This run uses the IHP SG13G2 PDK with a modified .lib file. The gates' delay, capacitance and power values were changed, so the results differ from those of the original IHP SG13G2. The other PDK files (.lef, .gds, wire RC) are unchanged.

`src/rtl/addsub_pkg.sv`:
```
// Shared types for the bit-serial add/subtract sequencer.
package addsub_pkg;
  typedef enum logic [1:0] {IDLE = 2'd0, RUN = 2'd1, DONE = 2'd2} state_e;
  localparam logic OP_ADD = 1'b0;
  localparam logic OP_SUB = 1'b1;
endpackage

```
`src/rtl/serial_addsub_ctrl_fa_cell.sv`:
```
// Combinational 1-bit full adder cell, time-shared by the serial sequencer.
module fa_cell (
  input  logic a,
  input  logic b,
  input  logic cin,
  output logic sum,
  output logic cout
);
  assign sum  = a ^ b ^ cin;
  assign cout = (a & b) | (cin & (a ^ b));
endmodule

```
`src/rtl/serial_addsub_ctrl.sv`:
```
// Bit-serial WIDTH-bit add/subtract sequencer, LSB first, one fa_cell.
// Define SERIAL_ADDSUB_OVF_EN to add the registered signed-overflow output.
module serial_addsub_ctrl
  import addsub_pkg::*;
#(
  parameter  int WIDTH = 8,
  localparam int CNT_W = $clog2(WIDTH + 1)
) (
  input  logic             clk,
  input  logic             rst_n,
  input  logic             start,
  input  logic             sub,
  input  logic [WIDTH-1:0] a,
  input  logic [WIDTH-1:0] b,
  output logic             busy,
  output logic             done,
  output logic [WIDTH-1:0] result,
  output logic             carry_out
`ifdef SERIAL_ADDSUB_OVF_EN
  ,
  output logic             overflow
`endif
);

  state_e           state;
  logic [WIDTH-1:0] op_a, op_b;
  logic             carry;
  logic [CNT_W-1:0] cnt;
  logic             fa_sum, fa_cout;
  logic             last_bit;

  fa_cell u_fa (
    .a   (op_a[0]),
    .b   (op_b[0]),
    .cin (carry),
    .sum (fa_sum),
    .cout(fa_cout)
  );

  assign last_bit = (cnt == CNT_W'(WIDTH - 1));

  always_ff @(posedge clk or negedge rst_n) begin
    if (!rst_n) begin
      state     <= IDLE;
      op_a      <= '0;
      op_b      <= '0;
      carry     <= 1'b0;
      cnt       <= '0;
      busy      <= 1'b0;
      done      <= 1'b0;
      result    <= '0;
      carry_out <= 1'b0;
`ifdef SERIAL_ADDSUB_OVF_EN
      overflow  <= 1'b0;
`endif
    end else begin
      case (state)
        IDLE: begin
          if (start) begin
            // Subtract as A + ~B + 1: the +1 rides in on the carry FF.
            op_a  <= a;
            op_b  <= (sub == OP_SUB) ? ~b : b;
            carry <= sub;
            cnt   <= '0;
            busy  <= 1'b1;
            state <= RUN;
          end
        end
        RUN: begin
          op_a   <= op_a >> 1;
          op_b   <= op_b >> 1;
          carry  <= fa_cout;
          cnt    <= cnt + 1'b1;
          result <= {fa_sum, result[WIDTH-1:1]};
          if (last_bit) begin
            carry_out <= fa_cout;
`ifdef SERIAL_ADDSUB_OVF_EN
            // carry FF holds the carry into the MSB at this point.
            overflow  <= carry ^ fa_cout;
`endif
            done      <= 1'b1;
            state     <= DONE;
          end
        end
        DONE: begin
          done  <= 1'b0;
          busy  <= 1'b0;
          state <= IDLE;
        end
        default: state <= IDLE;
      endcase
    end
  end

endmodule

```
`config.mk`:
```
export PLATFORM = ihp-sg13g2
export DESIGN_NAME = serial_addsub_ctrl
export DESIGN_NICKNAME = d
export VERILOG_FILES = /design/src/rtl/addsub_pkg.sv /design/src/rtl/serial_addsub_ctrl_fa_cell.sv /design/src/rtl/serial_addsub_ctrl.sv
export SDC_FILE = /design/constraint.sdc
export NUM_CORES = 1
export LEC_CHECK = 0
export ABC_AREA = 1
export BUFFER_PORTS_ARGS = -buffer_cell sg13g2_buf_4
export CORE_ASPECT_RATIO = 0.5
export CORE_UTILIZATION = 25
export CTS_CLUSTER_DIAMETER = 40
export DETAILED_ROUTE_END_ITERATION = 12
export LIB_FILES = /design/modified/sg13g2_stdcell_typ_1p20V_25C.lib
export SLEW_MARGIN = 10
export SYNTH_ARGS = -nofsm -noshare
export SYNTH_HDL_FRONTEND = slang
export SYNTH_SLANG_ARGS = --single-unit
```
`constraint.sdc`:
```
create_clock -name clk -period 0.8 [get_ports clk]
set_input_delay 0.04 -clock clk [delete_from_list [all_inputs] [get_ports clk]]
set_output_delay 0.04 -clock clk [all_outputs]
set_load 0.02 [all_outputs]
```
`ihp-sg13g2_excerpts/config.mk`:
```
# From ihp-sg13g2/config.mk (excerpt)
# A value set with ?= is a default, which the design's own settings replace.
export DONT_USE_CELLS += \
sg13g2_lgcp_1 \
sg13g2_sighold \
sg13g2_slgcp_1 \
sg13g2_dfrbp_2
export IO_PLACER_V ?= Metal2
export IO_PLACER_H ?= Metal3
export MIN_ROUTING_LAYER    ?= Metal2
export MAX_ROUTING_LAYER    ?= Metal5
```
`ihp-sg13g2_excerpts/tech.lef`:
```
# From ihp-sg13g2/lef/sg13g2_tech.lef (excerpt)
LAYER Metal2
  TYPE ROUTING ;
  DIRECTION VERTICAL ;
  PITCH 0.48 ;
  WIDTH 0.20 ;
END Metal2
LAYER Metal3
  TYPE ROUTING ;
  DIRECTION HORIZONTAL ;
  PITCH 0.42 ;
  WIDTH 0.20 ;
END Metal3
LAYER Metal4
  TYPE ROUTING ;
  DIRECTION VERTICAL ;
  PITCH 0.48 ;
  WIDTH 0.20 ;
END Metal4
LAYER Metal5
  TYPE ROUTING ;
  DIRECTION HORIZONTAL ;
  PITCH 0.42 ;
  WIDTH 0.20 ;
END Metal5
# From ihp-sg13g2/lef/sg13g2_stdcell.lef (excerpt)
SITE CoreSite
  CLASS CORE ;
  SIZE 0.48 BY 3.78 ;
END CoreSite
```
`ihp-sg13g2_excerpts/setRC.tcl`:
```
# From ihp-sg13g2/setRC.tcl (excerpt)
# kohm/um and pF/um, for estimates until the routed wires are extracted.
set_layer_rc -layer Metal2 -resistance 2.53519E-03 -capacitance 1.69121E-04
set_layer_rc -layer Metal3 -resistance 1.54329E-03 -capacitance 1.82832E-04
set_layer_rc -layer Metal4 -resistance 6.31424E-04 -capacitance 1.66454E-04
set_layer_rc -layer Metal5 -resistance 6.84051E-04 -capacitance 8.57431E-05
set_wire_rc -signal -resistance 2.07259E-03 -capacitance 1.73072E-04
set_wire_rc -clock -resistance 2.48603E-03 -capacitance 1.44812E-04
```
`ihp-sg13g2_excerpts/modified/cells.lib`:
```
/* Modified .lib (not the original IHP SG13G2 values) */
/* Excerpt of the modified library that the flow read. It holds, for a selection of cell families,
   the type with the most instances after synthesis of run 1. Some cells of the worst setup path
   after layout of run 1 are included. Some of that path's arcs have their delay table, with only
   the index points near the path's slews and loads. The other tables are samples, cut to their
   first index points. Other cells, attributes and tables are omitted. */
/* /design/modified/sg13g2_stdcell_typ_1p20V_25C.lib (modified) */
library (sg13g2_stdcell_typ_1p20V_25C) {
  delay_model : table_lookup;
  capacitive_load_unit (1,pf);
  leakage_power_unit : "1pW";
  time_unit : "1ns";
  voltage_unit : "1V";
  nom_voltage : 1.2;
  power_lut_template (POWER_7x7ds1) {
    variable_1 : input_transition_time;
    variable_2 : total_output_net_capacitance;
  }
  lu_table_template (TIMING_DELAY_7x7ds1) {
    variable_1 : input_net_transition;
    variable_2 : total_output_net_capacitance;
  }
  power_lut_template (passive_POWER_7x1ds1) {
    variable_1 : input_transition_time;
  }
  cell (sg13g2_buf_1) {
    area : 7.2576;
    pin (X) {
      direction : "output";
      function : "A";
      max_capacitance : 0.3;
      timing () {
        related_pin : "A";
        timing_sense : positive_unate;
        timing_type : combinational;
        cell_rise (TIMING_DELAY_7x7ds1) {
          index_1 ("0.0186, 0.0966");
          index_2 ("0.0234, 0.039, 0.0648");
          values ( \
            "0.109549, 0.150946, 0.219278", \
            "0.141767, 0.183231, 0.251455" \
          );
        }
      }
    }
    pin (A) {
      direction : "input";
      capacitance : 0.00217285;
    }
  }
  cell (sg13g2_buf_8) {
    area : 23.5872;
    cell_leakage_power : 588.787;
    pin (X) {
      direction : "output";
      function : "A";
      max_capacitance : 2.4;
      internal_power () {
        related_pin : "A";
        rise_power (POWER_7x7ds1) {
          index_1 ("0.0186, 0.0966, 0.174");
          index_2 ("0.001, 0.1872, 0.312");
          values ( \
            "0.0287867, 0.032079, 0.0322455", \
            "0.0282196, 0.0304978, 0.0312855", \
            "0.028574, 0.030021, 0.0302008" \
          );
        }
      }
    }
    pin (A) {
      direction : "input";
      capacitance : 0.00822315;
    }
  }
  cell (sg13g2_dfrbpq_1) {
    area : 48.9888;
    cell_leakage_power : 510.516;
    pin (Q) {
      direction : "output";
      function : "IQ";
      max_capacitance : 0.3;
      timing () {
        related_pin : "CLK";
        timing_sense : non_unate;
        timing_type : rising_edge;
        cell_rise (TIMING_DELAY_7x7ds1) {
          index_1 ("0.0186, 0.0966");
          index_2 ("0.001, 0.0234, 0.039, 0.0648");
          values ( \
            "0.159438, 0.225987, 0.270169, 0.343477", \
            "0.197761, 0.264896, 0.309197, 0.382139" \
          );
        }
      }
    }
    pin (CLK) {
      direction : "input";
      capacitance : 0.00210496;
      internal_power () {
        rise_power (passive_POWER_7x1ds1) {
          index_1 ("0.0186, 0.0966");
          values ( \
            "0.00784323, 0.00756895" \
          );
        }
      }
    }
    pin (D) {
      direction : "input";
      capacitance : 0.00107891;
    }
    pin (RESET_B) {
      direction : "input";
      capacitance : 0.00386586;
    }
    ff (IQ,IQN) {
      clear : "RESET_B'";
      clocked_on : "CLK";
      next_state : "D";
    }
  }
  cell (sg13g2_inv_1) {
    area : 5.4432;
    cell_leakage_power : 34.0217;
    pin (Y) {
      direction : "output";
      function : "!(A)";
      max_capacitance : 0.3;
    }
    pin (A) {
      direction : "input";
      capacitance : 0.00249468;
    }
  }
  cell (sg13g2_inv_2) {
    area : 7.2576;
    pin (Y) {
      direction : "output";
      function : "!(A)";
      max_capacitance : 0.6;
      timing () {
        related_pin : "A";
        timing_sense : negative_unate;
        timing_type : combinational;
        cell_rise (TIMING_DELAY_7x7ds1) {
          index_1 ("0.0186, 0.0966, 0.174");
          index_2 ("0.001, 0.0468");
          values ( \
            "0.0123384, 0.0581684", \
            "0.0232278, 0.087434", \
            "0.0285153, 0.110472" \
          );
        }
      }
    }
    pin (A) {
      direction : "input";
      capacitance : 0.00493715;
    }
  }
  cell (sg13g2_nand2_1) {
    area : 7.2576;
    cell_leakage_power : 57.6844;
    pin (Y) {
      direction : "output";
      function : "!(A*B)";
      max_capacitance : 0.3;
      timing () {
        related_pin : "A";
        timing_sense : negative_unate;
        timing_type : combinational;
        cell_fall (TIMING_DELAY_7x7ds1) {
          index_1 ("0.0186, 0.0966, 0.174");
          index_2 ("0.001, 0.0234");
          values ( \
            "0.0174866, 0.0720024", \
            "0.0307001, 0.0960474", \
            "0.0381482, 0.116695" \
          );
        }
      }
      internal_power () {
        related_pin : "B";
        rise_power (POWER_7x7ds1) {
          index_1 ("0.0186, 0.0966, 0.174");
          index_2 ("0.001, 0.0234");
          values ( \
            "0.00122762, 0.00132047", \
            "0.00113161, 0.0012348", \
            "0.00120483, 0.00119599" \
          );
        }
      }
    }
    pin (A) {
      direction : "input";
      capacitance : 0.00204901;
    }
    pin (B) {
      direction : "input";
      capacitance : 0.00211447;
    }
  }
  cell (sg13g2_o21ai_1) {
    area : 9.072;
    cell_leakage_power : 97.5128;
    pin (Y) {
      direction : "output";
      function : "!((A1+A2)*B1)";
      max_capacitance : 0.3;
      timing () {
        related_pin : "A1";
        timing_sense : negative_unate;
        timing_type : combinational;
        cell_rise (TIMING_DELAY_7x7ds1) {
          index_1 ("0.0186, 0.0966");
          index_2 ("0.001, 0.0234");
          values ( \
            "0.0541416, 0.181138", \
            "0.0772321, 0.207386" \
          );
        }
      }
    }
    pin (A1) {
      direction : "input";
      capacitance : 0.00330412;
    }
    pin (A2) {
      direction : "input";
      capacitance : 0.00327379;
    }
    pin (B1) {
      direction : "input";
      capacitance : 0.00314544;
    }
  }
  cell (sg13g2_xnor2_1) {
    area : 14.5152;
    cell_leakage_power : 161.657;
    pin (Y) {
      direction : "output";
      function : "!(A^B)";
      max_capacitance : 0.3;
      timing () {
        related_pin : "A";
        timing_sense : non_unate;
        timing_type : combinational;
        cell_rise (TIMING_DELAY_7x7ds1) {
          index_1 ("0.0186, 0.0966");
          index_2 ("0.001, 0.0234");
          values ( \
            "0.0489565, 0.167773", \
            "0.073744, 0.196725" \
          );
        }
      }
    }
    pin (A) {
      direction : "input";
      capacitance : 0.00421634;
    }
    pin (B) {
      direction : "input";
      capacitance : 0.00381623;
    }
  }
}
```
The following results are with the modified .lib, not the original.
=== Word-level counts from Yosys, hierarchy flattened ===
Cells that the tools add are included.

* Register bits after elaboration: 34
* Latch bits: 0
* Bits in writable memories: 0
* ROM bits: 0
* Input bits: 20
* Logic and storage cells: 46
* Memories kept: 0

* $add $sub $neg: 1
* Multiply operators: 0
* Div/mod/pow operators: 0
* $lt $le $gt $ge: 0
* Equality and inequality tests: 5
* Shift-type cells: 0
* Mux-type cells: 16
* Bitwise operators: 6
* Reductions and logical operators: 9

{| class="wikitable"
|+ Operators with widths
! operator !! number
|-
| 8-bit one-hot mux with 2 select lines || 2
|-
| 8-bit two-way mux || 3
|-
| 2-bit AND reduction || 5
|-
| 8-bit inverter || 1
|-
| 4-bit one-hot mux with 2 select lines || 1
|-
| 1-bit one-hot mux with 2 select lines || 3
|-
| 2-bit nonzero test || 3
|-
| 4-bit by 1-bit adder with 4-bit output, second input constant || 1
|-
| 4-bit by 3-bit equality test with 1-bit output, second input constant || 1
|-
| 2-bit two-way mux || 2
|-
| 4-bit two-way mux || 1
|-
| 2-bit inequality test, second input constant || 2
|-
| 2-bit one-hot mux with 2 select lines || 1
|-
| 1-bit two-way mux || 3
|-
| 1-bit AND || 2
|-
| 2-bit by 1-bit equality test with 1-bit output, second input constant || 1
|-
| 2-bit equality test, second input constant || 1
|-
| 2-bit logical NOT || 1
|-
| 1-bit bitwise XOR || 2
|-
| 1-bit OR || 1
|}

=== Longest topological paths before layout ===
Gate-level depths: netlist of run 1.

* Depth in word-level cells: 4
* Depth in mapped cells: 8
* Mapped depth without buffers: 7

=== By module ===
A second synthesis of run 1 with hierarchy kept.

* Cells, all modules: 204
* Area, all modules: 3128.0 um2

{| class="wikitable"
|+ By module, submodules not included
! module !! instances !! cells each !! area each (um2)
|-
| serial_addsub_ctrl || 1 || 192 || 3019.2
|-
| fa_cell || 1 || 12 || 108.9
|}

=== Worst setup path after synthesis of run 1 ===
No wires, ideal clock.

* Path kind: register to register
* From: reg state[0]
* To: reg carry_out
* Data arrival time: 0.507 ns
* Data required time: 0.685 ns
* Setup slack: 0.179 ns
* Cell stages (with the launch flop): 9
* Buffers on the path: 2
* Period minus slack after synthesis: 0.621 ns
* Cells stage by stage: dfrbpq_1 -> buf_8 -> nand2_2 -> inv_2 -> buf_8 -> nand3_1 -> inv_2 -> nand2_1 -> nand2_1

* Longest elaborated chain between the ends: 2

{| class="wikitable"
|+ RTL lines
! element !! RTL line !! RTL
|-
| start: declaration || serial_addsub_ctrl.sv:25 || <nowiki>state_e state;</nowiki>
|-
| start signal: assignment || serial_addsub_ctrl.sv:44 || <nowiki>state <= IDLE;</nowiki>
|-
| start signal: assignment || serial_addsub_ctrl.sv:66 || <nowiki>state <= RUN;</nowiki>
|-
| start signal: assignment || serial_addsub_ctrl.sv:82 || <nowiki>state <= DONE;</nowiki>
|-
| 2-bit by 1-bit equality test with 1-bit output || serial_addsub_ctrl.sv:57 || <nowiki>case (state)</nowiki>
|-
| 2-bit AND reduction (no line) || n/a ||
|-
| end signal: assignment || serial_addsub_ctrl.sv:76 || <nowiki>carry_out <= fa_cout;</nowiki>
|-
| end: declaration || serial_addsub_ctrl.sv:18 || <nowiki>output logic carry_out</nowiki>
|}

Every way passes these cells.
A chain may end at the register's enable or synchronous reset.

=== Worst setup path in the final report of run 1 ===
* From: reg state[0]
* To: reg op_a[1]

* Longest elaborated chain between the ends: 3

{| class="wikitable"
|+ RTL lines
! element !! RTL line !! RTL
|-
| 2-bit by 1-bit equality test with 1-bit output or 2-bit logical NOT (tied branches) || serial_addsub_ctrl.sv:57 ||
|-
| 2-bit nonzero test (no line) or 2-bit inequality test (tied branches) || n/a ||
|-
| 2-bit AND reduction (no line) || n/a ||
|-
| end signal: assignment || serial_addsub_ctrl.sv:70 || <nowiki>op_a <= op_a >> 1;</nowiki>
|-
| end: declaration || serial_addsub_ctrl.sv:26 || <nowiki>logic [WIDTH-1:0] op_a, op_b;</nowiki>
|}

Several ways; a longest one is shown, not always the timed one.

=== Cells and area after synthesis of run 1, for the excerpt's cell types ===
{| class="wikitable"
|+ Cells by type
! cell !! number !! area of all instances (um2)
|-
| nand2_1 || 103 || 747.5
|-
| dfrbpq_1 || 34 || 1665.6
|-
| inv_1 || 16 || 87.1
|-
| o21ai_1 || 12 || 108.9
|-
| xnor2_1 || 7 || 101.6
|-
| buf_8 || 5 || 117.9
|-
| inv_2 || 2 || 14.5
|-
| types not in the excerpt (7) || 36 || 339.3
|-
| total || 215 || 3182.5
|}

=== Worst setup path after layout of run 1, arc by arc ===
Loads are pin plus wire capacitance. Wire resistance can move a delay away from a plain table lookup.

* Path kind: register to register
* Launch clock arrival: 0.1550 ns

{| class="wikitable"
|+ Arc by arc
! cell !! pins !! transitions !! input wire delay (ns) !! input slew (ns) !! fanout !! load capacitance (pF) !! cell delay (ns) !! output arrival (ns)
|-
| dfrbpq_1 || CLK->Q || rise->rise || 0.0000 || 0.0240 || 7 || 0.0252 || 0.2336 || 0.3886
|-
| nand2_2 || B->Y || rise->fall || 0.0004 || 0.1104 || 6 || 0.0256 || 0.0706 || 0.4596
|-
| inv_2 || A->Y || fall->rise || 0.0003 || 0.0540 || 8 || 0.0338 || 0.0557 || 0.5156
|-
| buf_1 || A->X || rise->rise || 0.0006 || 0.0555 || 7 || 0.0247 || 0.1281 || 0.6442
|-
| nand2_1 || A->Y || rise->fall || 0.0002 || 0.1016 || 1 || 0.0029 || 0.0367 || 0.6811
|-
| nand2_1 || A->Y || fall->rise || 0.0000 || 0.0253 || 1 || 0.0027 || 0.0172 || 0.6983
|-
| nand2_1 || A->Y || rise->fall || 0.0000 || 0.0150 || 1 || 0.0027 || 0.0210 || 0.7194
|-
| nand2_1 || A->Y || fall->rise || 0.0000 || 0.0223 || 1 || 0.0037 || 0.0183 || 0.7377
|}

* Data arrival time: 0.7377 ns
* Data required time: 0.8392 ns
* Setup slack: 0.1015 ns

The following results are with the modified .lib, not the original.
==> impl_metrics.tcl, run 1 <==
set metrics [dict create \
    outcome "completed" \
    final_max_slew_viol_count 0 \
    ant_nets 0 \
    cp_cell_sequence "nand2_2 -> inv_2 -> buf_1 -> nand2_1 -> nand2_1 -> nand2_1 -> nand2_1" \
    worst-path-stages 7 \
    antenna_found_initial 0 \
    worstSetupPathType "register to register" \
    dr_wl_metal3_um 2388 \
    cts_buffer_depth 2 \
    grt_pass1_wl_um 9331 \
    synthCells 215 \
    crit_start "state[0]$_DFFE_PN0P_" \
    dp_slack_ns 0.1029 \
    tightest_slew_ns 0.1750 \
    synth-seq-area-share_pct 52.34 \
    ys_warn_count 1 \
    hp-start "a[7]" \
    yosys.area.top_type "dfrbpq_1" \
    routabilityCongestion 0.4538 \
    cts_inserted_buffers 9 \
    crit_arrival_ns 0.74 \
    die_area_um2 22330 \
    ctsResizeCount 0 \
    portBuffers 30 \
    post-dp-hpwl_um 4226 \
    highest_layer "Metal4" \
    antennaDiodeCount 0 \
    rr_worst_depth 7 \
    synth_common_cells "nand2_1, dfrbpq_1, nand2b_1" \
    drtPass1Iterations 4 \
    num-fill-cells 810 \
    synthDominantCellAreaShare_pct 52.34 \
    drt-total-wl_um 5415 \
    grt_use_total_pct 3.688 \
    overflow 0 \
    ys_top_cells_by_area "dfrbpq_1, nand2_1, nand2b_1, buf_8, o21ai_1" \
    vias 1405 \
    drc 0 \
    holdCritPathClass "primary input to register" \
    cts_num_sinks 34 \
    multi_input_area_um2 1250 \
    crit_family "flip-flops" \
    cts.clk_slew.worst_paths_ns 0.02 \
    wl_per_cell_um 20.06 \
    yosys.cell_types.count 14 \
    grt_max_degree 9 \
    slew-limit-headroom_pct 93.02 \
    syn_to_final_growth_pct 21.27 \
    slowest_delay_ns 0.23 \
    cts_hold_buf 0 \
    ys_ff_latch 34 \
    critPathMaxFanout 8 \
    synth_nets 235 \
    taps 0 \
    hold_violations 0 \
    finalSetupTns_ns 0 \
    whs_ns 0.04303 \
    max_freq_mhz 1432 \
    peakVddDrop_mv 23.06 \
    drive_gt1_share_pct 16.67 \
    layout_setup_ws_ns 0.1015 \
    cp-end-kind "register" \
    yosysMostFrequentCell "nand2_1" \
    required_ns 0.84 \
    fin_util_pct 32.13 \
    placed_area_um2 3603 \
    wl_metal2_um 2957 \
    vias_per_cell 5.204 \
    synth_area_per_cell_um2 14.80 \
    regArea_um2 1666 \
    synth_area_um2 3182 \
    top_level_ports 31 \
    final_nets 286 \
    die_w_um 194.6 \
    worst-path-buf-inv 2 \
    min_period_over_period_pct 87.31 \
    finalSetupViolCount 0 \
    grt_setup_unrepaired "false" \
    drv_fanout 0 \
    drv_cap 0 \
    cp_slowest_cell "dfrbpq_1" \
    fin_skew_ns 0.003588 \
    power_density_nw_per_um2 1467 \
    stdcell_area_um2 3859 \
    start_util_pct 26.50 \
    power_leakage_nw 570.1 \
    postCtsSetupRepairBufs 0 \
    worst_path_most_repeated_cell "nand2_1" \
    htreeDepth 3 \
    clock-root-buffer "buf_8" \
    layout_min_cycle_time_ns 0.6985 \
    rows 20 \
    first_iter_violations 56 \
    die_h_um 114.8 \
    hold_depth 3 \
    cts_tree "built" \
    first_global_vias 1513 \
    synthFlopType "dfrbpq_1" \
    r2r_start "state[0]$_DFFE_PN0P_" \
    core_area_um2 12010 \
    start_kind "register" \
    clock_latency_ns 0.16 \
    dr_wl_metal4_um 68 \
]
## flip-flops by register name (all words and copies together) (netlist names)
name       flops
busy           1
carry          1
carry_out      1
cnt            4
done           1
op_a           8
op_b           8
result         8
state          2
## worst reg2reg max path, delay by kind of cell (launching register included)
kind | cells | stage delay, ns
buffers and inverters | 2 | 0.19
flip-flops | 1 | 0.23
AND/OR/NAND/NOR | 5 | 0.17
## layout make-up
cell class | count | area share, %
clock buffer | 15 | 6.629
inverter | 19 | 2.915
multi-input combinational | 153 | 32.39
sequential | 34 | 43.16
timing repair buffer | 49 | 14.90
## stage by stage
| stage | instances | total power, mW |
|---|---|---|
| final | 270 | 5.660 |
| after global routing | 270 | 6.209 |
| after CTS | 270 | 5.732 |
| after detailed placement | 255 | 4.550 |
| after global placement | 255 | 4.472 |
| after floorplan | 215 | 3.941 |
## worst paths after layout
kind	slack (ns)	to
max	0.10	op_a[1]$_DFFE_PN0P_
min	0.04	op_a[7]$_DFFE_PN0P_
max reg2reg	0.10	op_a[1]$_DFFE_PN0P_
min reg2reg	0.25	op_b[5]$_DFFE_PN0P_
max in group asynchronous	0.47	result[0]$_DFFE_PN0P_
min in group asynchronous	0.09	op_b[0]$_DFFE_PN0P_
## cells in the final DEF (no fill, tap or decap), types with 2 or more instances in the layout
master,count
buf_8,9
buf_4,30
buf_1,24
xnor2_1,7
dfrbpq_1,34
nand2_2,2
nand3_1,9
inv_2,2
o21ai_1,12
inv_1,16
nand2b_1,18
nand2_1,103
## kinds of logic (layout without fill, tap and decap cells)
group | count (synthesis) | in the layout | synth area share [%]
flops | 34 | 34 | 52.34
buf+inv | 28 | 83 | 8.381
compound gates | 12 | 12 | 3.421
simple gates | 133 | 133 | 32.21
xor+xnor | 8 | 8 | 3.649
## where the power goes
group | switching [mW] | internal [mW] | total [mW]
Combinational | 1.15 | 0.718 | 1.87
Sequential | 0.236 | 2.41 | 2.65
Clock | 0.433 | 0.708 | 1.14
## metal layers
metal,GRT usage [%],up-vias
Metal1,-,784
Metal2,9.374,603
Metal3,5.902,18
Metal4,0,0
Metal5,0,-
Note: power is estimated with default switching activity, not from simulation.
==> inputs of run 2 (changes only) <==
- PLACE_DENSITY_LB_ADDON: unset -> 0.2
The following results are with the modified .lib, not the original.
==> run 2 against run 1 <==
Effect of this change:
- clock skew decreased by 0.00093 ns
- combinational power about the same
- total power about the same
- setup slack improved by 0.025 ns
- register-to-register slack improved by 0.03 ns
- sequential share of layout area increased by 0.061 points
- global-route usage increased by 0.053 points
==> impl_metrics.tcl, run 2 (same netlist as run 1, synthesis figures left out) <==
set metrics [dict create \
    outcome "completed" \
    taps 0 \
    grt_use_total_pct 3.741 \
    cts_num_sinks 34 \
    required_ns 0.84 \
    postCtsSetupRepairBufs 0 \
    clock-root-buffer "buf_8" \
    fin_skew_ns 0.002662 \
    cts_tree "built" \
    worstSetupPathType "register to register" \
    die_w_um 194.6 \
    syn_to_final_growth_pct 21.09 \
    power_density_nw_per_um2 1468 \
    power_leakage_nw 566.1 \
    layout_commonest_cell "nand2_1" \
    antennaDiodeCount 0 \
    hp-start "a[1]" \
    final_max_slew_viol_count 0 \
    first_global_vias 1541 \
    drv_fanout 0 \
    rr_worst_depth 7 \
    finalSetupViolCount 0 \
    routabilityCongestion 0.4816 \
    slew-limit-headroom_pct 91.82 \
    holdPathEnd "op_a[1]$_DFFE_PN0P_" \
    drt-total-wl_um 5620 \
    drtPass1Iterations 4 \
    final_nets 285 \
    wl_per_cell_um 20.89 \
    grt_setup_unrepaired "false" \
    reg.largest.list "op_a x8, op_b x8, result x8" \
    die_area_um2 22330 \
    r2r_start "state[0]$_DFFE_PN0P_" \
    cts.clk_slew.worst_paths_ns 0.02 \
    first_iter_violations 97 \
    cp-end-kind "register" \
    crit_arrival_ns 0.71 \
    min_period_over_period_pct 84.18 \
    start_util_pct 26.50 \
    rows 20 \
    portBuffers 30 \
    r2r_end "op_a[6]$_DFFE_PN0P_" \
    cts_hold_buf 0 \
    tightest_slew_ns 0.2052 \
    clock_latency_ns 0.15 \
    layout_min_cycle_time_ns 0.6735 \
    layout_common_cells "nand2_1, dfrbpq_1, buf_4" \
    placed_area_um2 3598 \
    top_level_ports 31 \
    vias_per_cell 5.104 \
    post-dp-hpwl_um 4454 \
    cts_inserted_buffers 9 \
    core_area_um2 12010 \
    p_total_mw 5.656 \
    stdcell_area_um2 3854 \
    critPathMaxFanout 7 \
    holdCritPathClass "primary input to register" \
    finalSetupTns_ns 0 \
    drv_cap 0 \
    vias 1373 \
    grt_max_degree 9 \
    htreeDepth 3 \
    overflow 0 \
    fin_util_pct 32.08 \
    drive_gt1_share_pct 17.10 \
    peakVddDrop_mv 17.81 \
    max_freq_mhz 1485 \
    ctsResizeCount 0 \
    hold_depth 5 \
    hold_violations 0 \
    start_kind "register" \
    grt_pass1_wl_um 9338 \
    antenna_found_initial 0 \
    die_h_um 114.8 \
    cts_buffer_depth 2 \
    rrSetupSlack_ns 0.13 \
    ant_nets 0 \
    drc 0 \
]
run 2: changes by cell type in the layout (fill, tap and decap cells not counted):
cell,previous run,this run
buf_1,24,22
buf_2,1,2
run 2: layer usage:
layer | wire [um] | track usage, % | vias up
Metal1 | - | - | 784
Metal2 | 2938 | 8.926 | 587
Metal3 | 2679 | 6.401 | 2
Metal4 | 2 | 0 | 0
Metal5 | 0 | 0 | -
run 2: worst max-delay path by stage:
stage / endpoint / slack (ns) / start / cells past startpoint
after floorplan: carry_out$_DFFE_PN0P_ / 0.18 / state[0]$_DFFE_PN0P_ / 8
after global placement: op_a[6]$_DFFE_PN0P_ / 0.14 / state[0]$_DFFE_PN0P_ / 7
after detailed placement: op_a[6]$_DFFE_PN0P_ / 0.13 / state[0]$_DFFE_PN0P_ / 7
after CTS: op_a[6]$_DFFE_PN0P_ / 0.11 / state[0]$_DFFE_PN0P_ / 7
after global routing: op_a[6]$_DFFE_PN0P_ / 0.05 / state[0]$_DFFE_PN0P_ / 7
final: op_a[6]$_DFFE_PN0P_ / 0.13 / state[0]$_DFFE_PN0P_ / 7
run 2: cell type report:
| class | count | area (um^2) |
|---|---|---|
| clock buffer | 15 | 255.8 |
| inverter | 19 | 112.5 |
| sequential | 34 | 1666 |
| timing repair buffer | 48 | 569.7 |
| multi-input combinational | 153 | 1250 |
| fill | 819 | 8158 |
run 2: per-stage QoR:
stage	worst slack (ns)	hold WS, ns	cells
detailed placement	0.1259	0.2054	254
global route	0.04795	0.04086	269
finish	0.1265	0.04679	269
floorplan	0.1786	0.1293	215
CTS	0.1122	0.03593	269
global placement	0.1410	0.2026	254
run 2: power by group:
part           switching [mW]  total [mW]  internal [mW]
logic                    1.17        1.89          0.718
clock network           0.423        1.13          0.708
registers               0.226        2.64           2.41
total                    1.82        5.66           3.84
run 2: worst max-delay path, cell delays in order (launching register included):
cell and delay, ns:
dfrbpq_1 0.21, nand2_2 0.06, inv_2 0.05, buf_1 0.14, nand2_1 0.04, nand2_1 0.02
nand2_1 0.02, nand2_1 0.02
